`config.mk`:
```
export PLATFORM = asap7
export DESIGN_NAME = traffic_seq_ctrl
export DESIGN_NICKNAME = d
export VERILOG_FILES = /design/src/rtl/traffic_pkg.sv /design/src/rtl/traffic_seq_ctrl.sv
export SDC_FILE = /design/constraint.sdc
export NUM_CORES = 1
export LEC_CHECK = 0
export BUFFER_PORTS_ARGS = -buffer_cell BUFx4_ASAP7_75t_R
export CORE_MARGIN = 2
export CORE_UTILIZATION = 40
export CORNER = TC
export CTS_CLUSTER_SIZE = 30
export DETAILED_ROUTE_END_ITERATION = 6
export GPL_TIMING_DRIVEN = 0
export PLACE_DENSITY = 0.73
export SYNTH_ARGS = -nofsm -noshare
export SYNTH_HDL_FRONTEND = slang
export SYNTH_SLANG_ARGS = --single-unit
```
`constraint.sdc`:
```
# times in ps, capacitances in fF
create_clock -name CP -period 288 [get_ports CP]
set_input_delay 0 -clock CP [delete_from_list [all_inputs] [get_ports CP]]
set_output_delay 0 -clock CP [all_outputs]
set_load 1 [all_outputs]
```
`src/rtl/traffic_pkg.sv`:
```
// Shared definitions for the crossroad traffic-light sequencer: phase codes,
// light encodings and default phase durations (BCD ticks).
package traffic_pkg;

  typedef enum logic [2:0] {
    PH_NSG  = 3'd0,
    PH_NSY  = 3'd1,
    PH_RED1 = 3'd2,
    PH_EWG  = 3'd3,
    PH_EWY  = 3'd4,
    PH_RED2 = 3'd5,
    PH_EMG  = 3'd6
  } phase_e;

  typedef enum logic {
    SUB_LOAD = 1'b0,
    SUB_RUN  = 1'b1
  } sub_e;

  localparam logic [2:0] LIGHT_R = 3'b100;
  localparam logic [2:0] LIGHT_Y = 3'b010;
  localparam logic [2:0] LIGHT_G = 3'b001;

  localparam logic [7:0] DEF_T_NSG = 8'h25;
  localparam logic [7:0] DEF_T_NSY = 8'h03;
  localparam logic [7:0] DEF_T_EWG = 8'h20;
  localparam logic [7:0] DEF_T_EWY = 8'h03;
  localparam logic [7:0] DEF_T_RED = 8'h02;

  // Normal rotation; leaving an emergency always goes through the RED2 clearance.
  function automatic phase_e next_phase(input phase_e p);
    case (p)
      PH_NSG:  return PH_NSY;
      PH_NSY:  return PH_RED1;
      PH_RED1: return PH_EWG;
      PH_EWG:  return PH_EWY;
      PH_EWY:  return PH_RED2;
      PH_RED2: return PH_NSG;
      default: return PH_RED2;
    endcase
  endfunction

endpackage

```
`src/rtl/traffic_seq_ctrl.sv`:
```
// Phase sequencer: runs an external BCD counter pair as the phase timer and
// steps the lights through green/yellow/all-red with hold and emergency overrides.
module traffic_seq_ctrl
  import traffic_pkg::*;
#(
  parameter logic [7:0] T_NSG = DEF_T_NSG,
  parameter logic [7:0] T_NSY = DEF_T_NSY,
  parameter logic [7:0] T_EWG = DEF_T_EWG,
  parameter logic [7:0] T_EWY = DEF_T_EWY,
  parameter logic [7:0] T_RED = DEF_T_RED
) (
  input  logic       CP,
  input  logic       Rd,
  input  logic       tick,
  input  logic       hold,
  input  logic       emg,
  input  logic [7:0] cnt_Q,
  output logic       cnt_LD,
  output logic [7:0] cnt_D,
  output logic       cnt_EP,
  output logic       cnt_ET,
  output logic [2:0] ns_light,
  output logic [2:0] ew_light,
  output logic [2:0] phase
);

  phase_e     phase_reg, phase_next;
  sub_e       sub_reg, sub_next;
  logic [7:0] dur;
  logic       terminal;
  logic       emg_req;

  always_ff @(posedge CP) begin
    if (Rd) begin
      phase_reg <= PH_NSG;
      sub_reg   <= SUB_LOAD;
    end else begin
      phase_reg <= phase_next;
      sub_reg   <= sub_next;
    end
  end

  always_comb begin
    dur = 8'h00;
    case (phase_reg)
      PH_NSG:           dur = T_NSG;
      PH_NSY:           dur = T_NSY;
      PH_EWG:           dur = T_EWG;
      PH_EWY:           dur = T_EWY;
      PH_RED1, PH_RED2: dur = T_RED;
      default:          dur = 8'h00;
    endcase
  end

  // Plain equality: any out-of-range readback simply never terminates the phase.
  assign terminal = (sub_reg == SUB_RUN) && (phase_reg != PH_EMG) && (cnt_Q == dur);
  assign emg_req  = emg && (phase_reg != PH_EMG);

  always_comb begin
    phase_next = phase_reg;
    sub_next   = sub_reg;
    cnt_LD     = 1'b1;
    cnt_ET     = 1'b1;
    cnt_EP     = 1'b0;
    if (sub_reg == SUB_LOAD) begin
      cnt_LD   = 1'b0;
      cnt_ET   = 1'b0;
      sub_next = SUB_RUN;
    end else begin
      cnt_EP = tick && !hold && !terminal;
    end
    // Emergency pre-empts everything, including a pending terminal or hold.
    if (emg_req) begin
      phase_next = PH_EMG;
      sub_next   = SUB_LOAD;
    end else if (sub_reg == SUB_RUN && !hold) begin
      if (phase_reg == PH_EMG) begin
        if (!emg) begin
          phase_next = PH_RED2;
          sub_next   = SUB_LOAD;
        end
      end else if (terminal) begin
        phase_next = next_phase(phase_reg);
        sub_next   = SUB_LOAD;
      end
    end
  end

  always_comb begin
    ns_light = LIGHT_R;
    ew_light = LIGHT_R;
    case (phase_reg)
      PH_NSG:  ns_light = LIGHT_G;
      PH_NSY:  ns_light = LIGHT_Y;
      PH_EWG:  ew_light = LIGHT_G;
      PH_EWY:  ew_light = LIGHT_Y;
      default: begin
        ns_light = LIGHT_R;
        ew_light = LIGHT_R;
      end
    endcase
  end

  assign phase = phase_reg;
  assign cnt_D = 8'h00;

endmodule

```
==> results.md, run 1 <==
* Yosys Warn Count at 1
* Starting Density at 43.97%
* Max-slew violations at 0
* Die ar. at about 70 um2
* Worst R2R Path Depth at 8
* Fin crit period at 283.4 ps
* Drt initial violations at 20
* Syn Inst Count at 71
* Post-synth top flop: DFFHQNx1
* CP Class: flop to output pin
* Placed wire-length estimate at around 180 um
* Chip width at 8.357 um
* Min-delay worst type: input port to flop
* Reg-to-reg endpoint: phase[0]
* Worst Skew at roughly 1.0 ps
* Pint at ~46 uW
* Total Power at approximately 66 uW
* Total CTS buffers at 3
* Port bufs at 24
* Clock buffer depth at 2
* Die Y at between 8 and 9 um
* Remaining antenna violation count at 0
* Slew headroom at between 80% and 90%
* Drt via density at just over 5
* Vias post-DR at between 700 and 800
* R2r setup slk at ~8.6 ps
* Vias in the first global route at between 700 and 800
* Share of cells above drive strength 1 at 54.70%
* Drt drc at 0
* Clock-pin transition on the worst setup and hold timing paths at 10 ps
* Most frequent cells after synthesis: BUFx2 (9), OR3x1 (8), AND3x1 (6), INVx1 (6), NAND2x1 (6)
* Worst slew pin tran at 52.45 ps
* Sw Share at 29.93%
* Worst setup path endpoint: cnt_EP
* Worst skew pair latency at 34 ps
* Total grt overflow at 0
* Crit. Startpoint: phase[0]
* Top post-synthesis cells by area: DFFHQNx1 (15%), OR3x1 (9.2%), BUFx2 (8.6%), AND3x1 (6.9%), NAND2x1 (6.9%)
* Net switching power at between 15 and 20 uW
* Fmax achieved at approximately 3500 MHz
* Seq/Total Area, Yosys at 15.36%
* Setup crit start kind: flop
* Max rail drop VDD at 1992 uV
* Status: complete, no violations
* Yosys cell types at 28
* Final worst-path cycle share at a little under 100%
* Core Area at around 17 um2
* WL/cell at 1.429 um
* Logic pwr share at a little under half
* Total power per unit cell area at between 5000 and 6000 mW/mm2
* Critical Path Fanout Max at 4
* Crit. End Element: output pin
* Drt first pass iters at 2
* Sequential share of power at 27.6%
* First-pass GRT wire length at 339 um
* Final hold slack at approximately 0.93 ps
* Endpoints failing setup at 0
* Total Wirelength at about 210 um
* Final hold violations at 0
* Max cap viols at 0
* CTS root buffer: BUFx2
* Core Util, Final at roughly 73%
* HP Start: Rd
* Nets at 132
* Largest net degree at the start of global routing at 11
* Count of standard-cell rows at 15
* Number of synthesized register bits at 4
* Clk network pwr share at around a quarter
* Number of flip-flops in the largest register at 3
* Syn Area/Cell at roughly 0.11 um2
* Clk sinks at 4
* Arrival @ worst endpoint at ~280 ps
* Synth-to-layout area growth at 65.46%
* P_leak at roughly 13 nW
* Yosys top cell area share at 15.36%
* Synthesized area at roughly 7.6 um2
* # H-tree levels at 1
* Post-synth top area cell: DFFHQNx1
* Worst Path Required at about 290 ps
* Share of flip-flops with an asynchronous set or reset at 0%
* CTS tree: done
* RSZ-0062 raised after global routing: true
* Gr usage total at between 3 and 4%
* Antenna cells at 0
* Routability cong. at around 0.5
* Most numerous cell in the Yosys netlist: BUFx2
* Reg2reg start: phase[0]
* Num ports at 33
## critical path, stage by stage, from the launching register on
cell and delay [ps]:
DFFHQNx1 55, BUFx3 27, XNOR2x1 23, NAND2x1 17
XNOR2x2 37, OR4x2 49, AND3x1 22, BUFx4f 18
## logic make-up after synthesis
family                 Yosys count  synth area share [%]
XOR/XNOR                         3                 6.526
other                            1                0.5758
AND/OR/NAND/NOR                 29                 34.55
flip-flops                       4                 15.36
buffers and inverters           20                 19.19
AO/OA/AOI/OAI                   14                 23.80
## how the worst min path moves through the flow
| stage | end | depth (start not counted) |
|---|---|---|
| 4_1_cts | sub_reg | 3 |
| 6_report | sub_reg | 3 |
| 3_5_place_dp | sub_reg | 2 |
| 2_1_floorplan | sub_reg | 1 |
| 5_1_grt | sub_reg | 3 |
| 3_3_place_gp | sub_reg | 2 |
## power groups by stage
stage	Combinational (mW)	Clock, mW	Sequential [mW]
floorplan	0.0163	0	0.0184
global route	0.0317	0.0185	0.0182
finish	0.0304	0.0171	0.0181
CTS	0.0299	0.0173	0.0182
global placement	0.0271	0	0.0185
detailed placement	0.0273	0	0.0185
## what timing repair did
item | in CTS | in global routing
setup buffers | 8 | 2
endpoints found under the setup margin | 2 | 2
gates resized for setup | 1 | 1
pin swaps | 2 | 4
hold endpoints to repair | 1 | 1
hold buffers | 2 | 1
## area by class of cell
class                           count  area [um2]
Multi-Input combinational cell     46       4.928
Fill cell                         106       4.709
Timing Repair Buffer               36       3.543
Sequential cell                     4       1.166
Buffer                             12       1.094
Tap cell                           30      0.8748
Inverter                            8      0.3937
Tie cell                            8      0.3499
Clock buffer                        3      0.2187
## per-layer routing
layer | up-vias | global-route usage (%) | wire length (um)
M6 | 0 | 0 | 0
M7 | - | 0 | 0
M5 | 0 | 1.085 | 10
M1 | 321 | - | -
M4 | 16 | 3.571 | 33
M3 | 50 | 7.481 | 93
M2 | 374 | 6.873 | 73
## through the flow
stage / cell area, um2 / instances / setup slack [ps] / TNS [ps]
detailed placement: 11.23 / 132 / -2.371 / -2.371
floorplan: 7.902 / 78 / 9.815 / 0
global placement: 11.23 / 132 / -0.6303 / -0.6303
global route: 12.57 / 147 / -3.634 / -3.634
CTS: 12.38 / 145 / 0.3029 / 0
finish: 12.57 / 147 / 4.624 / 0
## layout by cell type, fill, tap and decap left out, drive strengths merged
cell type  Yosys  layout
TIELO          1       8
AO211          1       1
NAND2          6       6
OA21           2       2
BUF           12      51
XNOR2          2       2
AO32           1       1
OA22           1       1
AND2           1       1
OR3            8       8
NOR2           4       4
OR4            3       3
OAI21          3       3
AO21           1       1
DFFHQN         4       4
OR5            1       1
AOI221         1       1
OA211          3       3
INV            8       8
AND3           6       6
XOR2           1       1
AOI21          1       1
Power figures use the tool's default switching activity.
==> inputs of run 2 (changes only) <==
==> constraint.sdc (replaced) <==
# times in ps, capacitances in fF
create_clock -name CP -period 288 [get_ports CP]
set_input_delay 0 -clock CP [delete_from_list [all_inputs] [get_ports CP]]
set_output_delay 0 -clock CP [all_outputs]
set_load 10 [all_outputs]
==> run 2 against run 1 <==
Net effect: total power increased by 23%; worst hold slack improved by 11 ps; final area decreased by 1.2%; die area unchanged; utilization decreased by 0.84 points; combinational power increased by 49%; clock-buffer cell count unchanged; sequential share of layout area increased by 0.11 points; first-iteration DRC count decreased by 35%; clock skew increased by 0.071 ps; non-clock buffer count decreased by 2; critical path type is now flop to flop; highest routed layer unchanged.
==> results.md, run 2 (same netlist as run 1, synthesis figures left out) <==
* Hold Path Sink: sub_reg
* Vias post-DR at 734 (-3.5%)
* Max rail drop VDD at 2371 uV (+19%)
* Total grt overflow at 0 (unchanged)
* Sw Share at 42.81% (+13 points)
* Chip width at 8.357 um (unchanged)
* CTS root buffer: BUFx2
* Max cap viols at 0 (unchanged)
* Sequential share of power at 22.5% (-5.1 points)
* Num ports at 33 (unchanged)
* Core Area at 17.28 um2 (unchanged)
* Final non-filler cell total at 145 (-1.4%)
* Worst Path Required at 318 ps (+30 ps)
* M2 WL at 72 um (-1.4%)
* WL M3 at 94 um (+1.1%)
* Share of cells above drive strength 1 at 53.91% (-0.79 points)
* Synth-to-layout area growth at 63.54%
* Worst R2R Path Depth at 8 (unchanged)
* CP Class: flop to flop
* Nets at 130 (-1.5%)
* Placed wire-length estimate at 177.5 um (unchanged)
* Worst Skew at 1.113 ps (+0.07142 ps)
* WL/cell at 1.434 um (+0.41%)
* Placed insts at 132 (unchanged)
* Antenna cells at 0 (unchanged)
* Worst slew pin tran at 52.79 ps (+0.3343 ps)
* Setup crit start kind: flop
* Logic pwr share at 56.3% (+10 points)
* Final worst-path cycle share at 99.33% (+0.93 points)
* Reg area at 1.166 um2 (unchanged)
* Fmax achieved at 3496 MHz (-0.94%)
* Arrival @ worst endpoint at 316 ps (+32 ps)
* P_leak at 12.95 nW (-1.7%)
* Core Util, Final at 71.90% (-0.84 points)
* Number of flip-flops in the largest register at 3 (unchanged)
* Total power per unit cell area at 6488 mW/mm2 (+24%)
* Pint at 46.08 uW (+0.21%)
* CTS tree: done
* Routed wl M4 at 32 um (-3.0%)
* Slew headroom at 83.50% (-0.10 points)
* Drt initial violations at 13 (-35%)
* Largest net degree at the start of global routing at 11 (unchanged)
* Die ar. at 69.84 um2 (unchanged)
* Commonest non-fill, non-tap cell in the layout: BUFx4
* Multi-input logic area at 4.928 um2 (unchanged)
* Status: complete, no violations
* Reg2reg start: phase[0]
* Clk network pwr share at 21.2% (-4.9 points)
* Final hold slack at 12.32 ps (+11.38 ps)
* Total Power at 80.59 uW (+23%)
* Starting Density at 43.97% (unchanged)
* HP Start: emg
* Placed cell area at 11.23 um2 (unchanged)
* First-pass GRT wire length at 340 um (+0.29%)
* Min-delay worst type: input port to flop
* WHS Path Cells at 3 (unchanged)
* Worst skew pair latency at 34 ps (about the same)
* Total Wirelength at 208 um (-0.95%)
* Setup TNS at 0 ps (unchanged)
* Final instance area at 12.42 um2 (-1.2%)
* Net switching power at 34.50 uW (+76%)
* Endpoints failing setup at 0 (unchanged)
* Fin worst setup slack at 1.941 ps (-2.683 ps)
* Commonest cells after routing, fill and taps aside: BUFx4 (23), BUFx2 (14), OR3x1 (8), TIELOx1 (8), BUFx3 (7)
* Drt first pass iters at 2 (unchanged)
* Clk sinks at 4 (unchanged)
* Remaining antenna violation count at 0 (unchanged)
* Drt via density at 5.062 (-2.2%)
* R2r setup slk at 2 ps (-7 ps)
* Port bufs at 24 (unchanged)
* Total CTS buffers at 3 (unchanged)
* Fillers at 110 (+3.8%)
* Count of standard-cell rows at 15 (unchanged)
* Max-slew violations at 0 (unchanged)
* Fin crit period at 286.1 ps (+2.683 ps)
* Die Y at 8.357 um (unchanged)
* Drt drc at 0 (unchanged)
* Crit. End Element: flop
* Clock buffer depth at 2 (unchanged)
* Routability cong. at 0.4992 (unchanged)
* Pre-CTS setup slack at -2.371 ps (unchanged)
* Final hold violations at 0 (unchanged)
* Gr usage total at 3.884% (+0.020 points)
* RSZ-0062 raised after global routing: true
* Reg-to-reg endpoint: phase[0]
* Clock-pin transition on the worst setup and hold timing paths at 10 ps (about the same)
* Critical Path Fanout Max at 3 (-1)
* Vias in the first global route at 722 (-0.69%)
* # H-tree levels at 1 (unchanged)
run 2: worst max-delay path by stage:
stage	from	slack, ps	cells past startpoint	to
after floorplan	phase[0]	3	7	phase[2]
after global placement	phase[0]	-0.6	7	phase[2]
after detailed placement	phase[0]	-2	7	phase[2]
after CTS	phase[0]	3	7	cnt_EP
after global routing	phase[0]	-3	8	phase[0]
final	phase[0]	2	8	phase[0]
run 2: worst max-delay path: stages, from the launching register on:
cell      delay [ps]
DFFHQNx1          55
BUFx3             27
XOR2x2            26
OR3x1             29
AND3x1            20
OR4x2             46
BUFx3             24
OA21x2            24
OA211x2           30
run 2: power by group through the flow:
stage | clock (mW) | combinational [mW] | sequential [mW]
after CTS | 0.0173 | 0.0453 | 0.0182
after floorplan | 0 | 0.0315 | 0.0184
after global routing | 0.0185 | 0.0467 | 0.0182
final | 0.0171 | 0.0454 | 0.0181
after global placement | 0 | 0.0425 | 0.0185
after detailed placement | 0 | 0.0426 | 0.0185
run 2: timing repair:
item,CTS,global route
pin swaps,1,1
resized for setup,2,1
setup endpoints to repair,2,2
setup buffers,8,0
hold buffers,2,0
hold endpoints to repair,1,0
run 2: area by class of cell:
cell class	instances	area share [%]
tie	8	2.817
buffer	12	8.803
inverter	8	3.169
clock buffer	3	1.761
sequential	4	9.390
timing repair buffer	34	27.35
multi-input combinational	46	39.67
tap	30	7.042
run 2: metal layers:
| metal | up-vias | GRT usage (%) | share of wire (%) |
|---|---|---|---|
| M7 | - | 0 | 0 |
| M6 | 0 | 0 | 0 |
| M5 | 0 | 1.145 | 4.3 |
| M4 | 13 | 3.571 | 15 |
| M3 | 50 | 7.526 | 45 |
| M2 | 354 | 6.873 | 35 |
| M1 | 317 | - | - |
==> inputs of run 3 (changes only) <==
--- a/config.mk
+++ b/config.mk
@@ -11,7 +11,6 @@
 export CORNER = TC
 export CTS_CLUSTER_SIZE = 30
 export DETAILED_ROUTE_END_ITERATION = 6
-export GPL_TIMING_DRIVEN = 0
 export PLACE_DENSITY = 0.73
 export SYNTH_ARGS = -nofsm -noshare
 export SYNTH_HDL_FRONTEND = slang
==> run 3 against run 2 <==
Net effect: the flow now finishes with violations (setup timing); critical path depth did not move; total power rose by 2.4%; via count rose by 18%; die area did not move; clock-buffer cell count did not move; non-clock buffer count fell by 2; clock power rose by 6%; worst hold slack improved by 0.45 ps; sequential cell count did not move; utilization fell by 0.42 points; final area fell by 0.59%; critical path type unchanged; largest cell class unchanged; highest routed layer unchanged.
==> results.md, run 3 (same netlist as run 1, synthesis figures left out) <==
* Slowest CP cell: DFFHQNx1
* Critical Path Fanout Max at 5 (+2)
* Final hold slack at 12.76 ps (+0.4451 ps)
* Max rail drop VDD at 2105 uV (-11%)
* Pint at 46.22 uW (+0.31%)
* Setup crit start kind: flop
* Vias post-DR at 864 (+18%)
* Placed wire-length estimate at 190.9 um (+7.5%)
* Total power per unit cell area at 6686 mW/mm2 (+3.1%)
* Placed insts at 127 (-3.8%)
* WL/cell at 1.762 um (+23%)
* Commonest cells after routing, fill and taps aside: BUFx4 (23), BUFx3 (13), OR3x1 (8), TIELOx1 (8), BUFx2 (7)
* Clock-pin transition on the worst setup and hold timing paths at 13 ps (+3 ps)
* Worst Skew at 2.754 ps (+1.641 ps)
* # H-tree levels at 1 (unchanged)
* Failing checks: setup timing
* Max cap viols at 0 (unchanged)
* Drt initial violations at 0 (-13)
* Total grt overflow at 0 (unchanged)
* Arrival @ worst endpoint at 322 ps (+6 ps)
* Vias in the first global route at 795 (+10%)
* M2 WL at 81 um (+13%)
* CTS root buffer: BUFx2
* Fin crit period at 289.6 ps (+3.570 ps)
* Total CTS buffers at 3 (unchanged)
* Worst Path Required at 320 ps (+2 ps)
* First-pass GRT wire length at 383 um (+13%)
* Fillers at 99 (-10%)
* Core Area at 17.28 um2 (unchanged)
* Gr usage total at 4.365% (+0.48 points)
* Sw Share at 44.01% (+1.2 points)
* Die ar. at 69.84 um2 (unchanged)
* Largest net degree at the start of global routing at 8 (-3)
* Fmax achieved at 3453 MHz (-1.2%)
* Share of cells above drive strength 1 at 53.98% (+0.069 points)
* Min-delay worst type: input port to flop
* Drt first pass iters at 1 (-1)
* Slew headroom at 82.89% (-0.62 points)
* Worst skew pair latency at 36 ps (+2 ps)
* Endpoints failing setup at 1 (+1)
* Chip width at 8.357 um (unchanged)
* Total Power at 82.56 uW (+2.4%)
* Number of flip-flops in the largest register at 3 (unchanged)
* Total Wirelength at 252 um (+21%)
* Sequential share of power at 22.0% (-0.5 points)
* Synth-to-layout area growth at 62.58%
* Placed cell area at 10.89 um2 (-3.0%)
* CP max stage delay at 56 ps (about the same)
* P_leak at 12.42 nW (-4.1%)
* Count of standard-cell rows at 15 (unchanged)
* Top routing layer in use: M5
* Final worst-path cycle share at 100.6% (+1.2 points)
* Fin worst setup slack at -1.628 ps (-3.570 ps)
* Die Y at 8.357 um (unchanged)
* Max-slew violations at 0 (unchanged)
* Status: complete, but fails checks
* R2r setup slk at -2 ps (-4 ps)
* Logic pwr share at 56.1% (-0.2 points)
* CP Class: flop to flop
* WL M3 at 125 um (+33%)
* Crit. End Element: flop
* RSZ-0062 raised after global routing: true
* Final instance area at 12.35 um2 (-0.59%)
* Net switching power at 36.33 uW (+5.3%)
* Clk network pwr share at 21.9% (+0.7 points)
* Worst slew pin tran at 54.76 ps (+1.978 ps)
* Worst-path cell chain: BUFx6f -> XNOR2x1 -> NAND2x1 -> XNOR2x2 -> OR4x2 -> BUFx3 -> OA21x2 -> OA211x2
* Num ports at 33 (unchanged)
* Antenna cells at 0 (unchanged)
* CTS tree: done
* Nets at 128 (-1.5%)
* Clk sinks at 4 (unchanged)
* Remaining antenna violation count at 0 (unchanged)
* Routability cong. at 0.4986 (-0.12%)
* Port bufs at 24 (unchanged)
* Drt via density at 6.042 (+19%)
* Routed wl M4 at 34 um (+6.3%)
* Commonest non-fill, non-tap cell in the layout: BUFx4
* Drt drc at 0 (unchanged)
* Starting Density at 43.97% (unchanged)
* Clock buffer depth at 2 (unchanged)
* Final hold violations at 0 (unchanged)
* Final non-filler cell total at 143 (-1.4%)
run 3: cell types whose count changed in the layout (fill, tap and decap cells not counted), sizes merged:
cell,previous run,this run
BUF,49,47
run 3: metrics by stage:
stage	util, %	TNS (ps)	worst slack, ps
after floorplan	-	0	3.153
after global placement	63.04	0	10.30
after detailed placement	63.04	0	10.38
after CTS	69.79	-0.9633	-0.8366
after global routing	71.48	-14.70	-6.582
final	71.48	-1.628	-1.628
run 3: area by class of cell:
class,instances,area (um2),area share (%)
Tap cell,30,0.8748,7.084
Tie cell,8,0.3499,2.834
Inverter,8,0.3937,3.188
Sequential cell,4,1.166,9.445
Timing Repair Buffer,44,4.359,35.30
Clock buffer,3,0.2187,1.771
Multi-Input combinational cell,46,4.986,40.38
run 3: critical path, delay by kind of cell, from the launching register on:
| kind | cells | cell delay [ps] |
|---|---|---|
| XOR/XNOR | 2 | 63 |
| flip-flops | 1 | 56 |
| AND/OR/NAND/NOR | 2 | 61 |
| buffers and inverters | 2 | 50 |
| AO/OA/AOI/OAI | 2 | 55 |
run 3: repair_timing:
item | CTS | global route
pin swaps | 1 | 6
hold buffers | 3 | 1
endpoints found under the hold margin | 1 | 1
endpoints found under the setup margin | 1 | 3
cloned | 1 | 0
resized for setup | 2 | 1
setup buffers | 7 | 2
run 3: power groups by stage:
stage                     combinational (mW)  sequential, mW  clock (mW)
after global routing                  0.0474          0.0182      0.0188
final                                 0.0463          0.0182      0.0181
after CTS                             0.0441          0.0184      0.0180
after global placement                0.0414          0.0188           0
after floorplan                       0.0315          0.0184           0
after detailed placement              0.0415          0.0188           0
run 3: path summary, 6_finish.rpt:
kind	startpoint	endpoint	depth (start not counted)
setup / recovery	phase[0]	phase[0]	8
hold / removal	emg	sub_reg	3
setup reg to reg	phase[0]	phase[0]	8
hold reg to reg	sub_reg	sub_reg	3
run 3: routing by layer:
layer  global-route usage [%]  up-vias
M6                          0        0
M7                          0        -
M5                      1.507        0
M1                          -      312
M2                      7.335      448
M4                      3.393       17
M3                      9.103       87
